===== config.mk =====
export PLATFORM = ihp-sg13g2
export DESIGN_NAME = powlib_cntrchk
export DESIGN_NICKNAME = d
export VERILOG_FILES = /design/src/rtl/powlib_cntrchk.sv
export SDC_FILE = /design/constraint.sdc
export NUM_CORES = 1
export LEC_CHECK = 0
export BUFFER_PORTS_ARGS = -buffer_cell sg13g2_buf_2
export CAP_MARGIN = 15
export CORE_AREA = 20 20 83 86
export DETAILED_ROUTE_END_ITERATION = 16
export DIE_AREA = 0 0 103 106
export GPL_ROUTABILITY_DRIVEN = 0
export GPL_TIMING_DRIVEN = 0
export PLACE_DENSITY = 0.91
export SETUP_SLACK_MARGIN = 0.4
export SKIP_LAST_GASP = 1
export SLEW_MARGIN = 20
export SYNTH_ARGS = -nofsm -noshare
export SYNTH_HDL_FRONTEND = slang
export SYNTH_SLANG_ARGS = --single-unit

===== constraint.sdc =====
create_clock -name clk -period 2.6 [get_ports clk]
set_input_delay 0.13 -clock clk [delete_from_list [all_inputs] [get_ports clk]]
set_output_delay 0.13 -clock clk [all_outputs]
set_load 0.03 [all_outputs]

===== src/rtl/powlib_cntrchk.sv =====
// Sequence checker for counter streams: verifies each valid sample equals the
// previous one plus a fixed step (mod 2^W), reporting err pulse, sticky flag and saturating count.
module powlib_cntrchk #(
  parameter int W    = 8,
  parameter int X    = 1,
  parameter int INIT = 0,
  parameter bit ELD  = 1'b1,
  parameter bit EAS  = 1'b1,
  parameter int ECW  = 8
) (
  input  logic           clk,
  input  logic           rst,
  input  logic [W-1:0]   in,
  input  logic           vld,
  input  logic           ld,
  input  logic [W-1:0]   nval,
  input  logic           clr,
  output logic [W-1:0]   exp,
  output logic           lock,
  output logic           err,
  output logic           sticky,
  output logic [ECW-1:0] errcnt
);

  typedef enum logic {SYNC, TRACK} state_t;

  localparam logic [W-1:0]   STEP      = W'(X);
  localparam logic [W-1:0]   INIT_VAL  = W'(INIT);
  localparam logic [ECW-1:0] CNT_MAX   = {ECW{1'b1}};
  localparam state_t         RST_STATE = EAS ? SYNC : TRACK;

  state_t state_q, state_d;
  logic   ld_en;
  logic   mismatch;

  assign ld_en    = ld && ELD;
  // Only a sample taken while tracking can be wrong; the seed sample is trusted.
  assign mismatch = vld && (state_q == TRACK) && (in != exp);

  // NOTE: sequential state uses non-blocking assignments so every register
  // samples pre-edge values, independent of the order of always blocks.
  always_ff @(posedge clk) begin
    if (rst) state_q <= RST_STATE;
    else     state_q <= state_d;
  end

  // NOTE: the default assignment first keeps this block free of inferred latches.
  always_comb begin
    state_d = state_q;
    if (clr)        state_d = RST_STATE;
    else if (ld_en) state_d = TRACK;
    else if (vld)   state_d = TRACK;
  end

  always_comb begin
    lock = (state_q == TRACK);
  end

  // Datapath: expectation, error pulse, sticky flag and saturating counter.
  always_ff @(posedge clk) begin
    if (rst || clr) begin
      exp    <= INIT_VAL;
      err    <= 1'b0;
      sticky <= 1'b0;
      errcnt <= '0;
    end else if (ld_en) begin
      exp <= nval;
      err <= 1'b0;
    end else if (vld) begin
      // Resync on every sample so a single skip costs exactly one error.
      exp <= in + STEP;
      err <= mismatch;
      if (mismatch) begin
        sticky <= 1'b1;
        if (errcnt != CNT_MAX) errcnt <= errcnt + 1'b1;
      end
    end else begin
      err <= 1'b0;
    end
  end

endmodule


==> flow_summary.toml <==
[global_routing]
track_usage = 0.0617
grt_overflow = 0
grt_max_degree = 9
grt_pass1_vias = 1109
grt_pass1_wl_mm = 7.14
antenna_found_initial = 0

[cts]
ctsRootBufferMaster = "buf_2"
cts.clk_slew.worst_paths_ns = 0.06
cts_tree = "built"
clk_latency_ns = 0.20
cts_hold_buffers = 0
cts_buffer_depth = 2
ctsResizeCount = 0
htreeDepth = 2
cts_num_sinks = 19
cts_buffers = 5
cts_setup_buffers = 0

[synth]
synth_area_per_cell_um2 = 15.8
synth-seq-cells = 19
yosysWarnings = 1
synth_cell_type_count = 27
synth.largest_area_cell = "dfrbpq_1"
yosysSeqAreaShare = 0.446
synth_area_leaders = "dfrbpq_1, xor2_1, a21oi_1"
syn_inst = 132
synth.top_cell.area_share = 0.446
synth_area_mm2 = 0.00209

[placement]
numPortBuffers = 38
place_inst = 193
dp_hpwl_mm = 3.78

[finish]
layout-drive-gt1-share = 0.246
antenna_cells = 0
fin_util = 0.702
areaGrowthSynthToFinish_pct = 26.9
layout.nets = 221
layout_commonest_cell = "buf_2"
fin_cells = 199
final_cell_mix = "buf_2, dfrbpq_1, tiehi"

[sta]
drv_fanout = 0
clock_skew_ns = 0.00743
maxSlewViolCount = 0
worst_slew_pin_slew_ns = 0.406
setup_violations = 0
fin_crit_sh = 0.482
max_slew_margin = 0.838
finalHoldViolCount = 0
rsz0062_at_grt = "false"
fin_crit_ns = 1.25
fin_setup_tns_ns = 0
max_freq_mhz = 798

[critical_path]
r2r_slack_ns = 1.35
worstSetupPathType = "register to register"
cp-startpoint = "exp[2]"
critical_path.max_stage_delay_ns = 0.37
worstPathMaxFanout = 5
ff2ff_path_depth = 5
crit_path_end_kind = "register"
arrival_ns = 1.32
r2r_start = "exp[2]"
cp-start-kind = "register"
path_cells = "xor2_1 -> nor4_2 -> a221oi_1 -> nand3_1 -> a21oi_2"
crit_path_top_delay_cell = "a221oi_1"
required_ns = 2.67

[routing]
route.vias.total = 1116
wl_mm = 4.56
vias_per_cell = 5.61
firstDrtPassIters = 4
route.antenna.remaining_nets = 0
wl_per_cell_um = 22.9
drtIter0Drc = 81
drc_errors = 0

[die]
fp.dieW_um = 103
tapCellCount = 0
core-area_mm2 = 0.00377
io-pin-count = 40
die_area_mm2 = 0.0109
start_util = 0.553
rows = 16
dieHeight_um = 106

[power_and_ir_drop]
max-vdd-ir-drop_mv = 2.11
power.leakage_nw = 81.6
power.density_mw_per_mm2 = 217

[flow_run]
max_cap_violations = 0

[hold_path]
min_from = "nval[4]"
hold_class = "input port to register"
min_path_cells = 3

[status]
run_status = "complete, no violations"
[metrics by stage]
stage / worst slack, ns / power (mW) / area [um^2] / hold slack [ns]
6_report: 1.35 / 0.575 / 2650 / 0.105
5_1_grt: 1.26 / 0.596 / 2650 / 0.104
4_1_cts: 1.37 / 0.577 / 2650 / 0.0989
3_5_place_dp: 1.29 / 0.478 / 2600 / 0.283
3_3_place_gp: 1.44 / 0.473 / 2560 / 0.280
2_1_floorplan: 1.47 / 0.450 / 2220 / 0.240
[flip-flops by register name, summed over array words and instances, names as in the netlist]
| name | flops |
|---|---|
| err | 1 |
| lock | 1 |
| sticky | 1 |
| errcnt | 8 |
| exp | 8 |
[cells by family (layout without fill, tap and decap cells)]
kind of cell,Yosys count,after routing,synth area share
and+or+nand+nor,51,51,0.222
AOI/OAI and AO/OA,31,31,0.159
DFF,19,19,0.446
xor gates and xnor gates,17,17,0.118
buffers and inverters,12,61,0.0434
other,1,19,0.00348
muxes,1,1,0.00869
[metal layers]
layer / wire length (um) / global-route usage
Metal5: 0 / 0
Metal4: 238 / 0
Metal3: 1680 / 0.0757
Metal2: 2640 / 0.189
[synthesized netlist by cell type]
library cell and count:
and3_1 1, dfrbpq_1 19, and2_1 4, buf_8 1, o21ai_1 6, a21o_1 5, nor4_2 2, mux2_1 1
nand2_1 13, nor3_1 3, a21oi_2 2, and3_2 1, nand4_1 2, inv_1 7, a221oi_1 4, buf_1 4
xnor2_1 6, nor2_1 15, xor2_1 11, nor2b_1 1, nand3_1 4, or2_1 1, tiehi 1, and4_1 2
nand2b_1 1, nand3b_1 1, a21oi_1 14
[power breakdown]
group,total [mW],switching (mW),internal [mW]
combinational,0.0681,0.0399,0.0281
clock,0.102,0.0629,0.0394
sequential,0.405,0.00403,0.401
total,0.575,0.107,0.468
[final cells by class]
class	count	area, um^2
tie	19	138
inverter	7	38.1
clock inverter	1	5.44
sequential	19	931
clock buffer	5	45.4
multi-input combinational	100	1060
fill	198	1120
timing repair buffer	43	381
buffer	5	52.6
[critical path: cells and delay by family (launching register included)]
kind,cells,cell delay [ns]
flip-flops,1,0.24
AND/OR/NAND/NOR,2,0.28
XOR/XNOR,1,0.15
AO/OA/AOI/OAI,2,0.46
[worst paths after layout]
path / endpoint
worst max register to register: errcnt[4]
worst min-delay path: exp[4]
worst min register to register: sticky
worst max-delay path: errcnt[4]
Power figures use the tool's default switching activity.
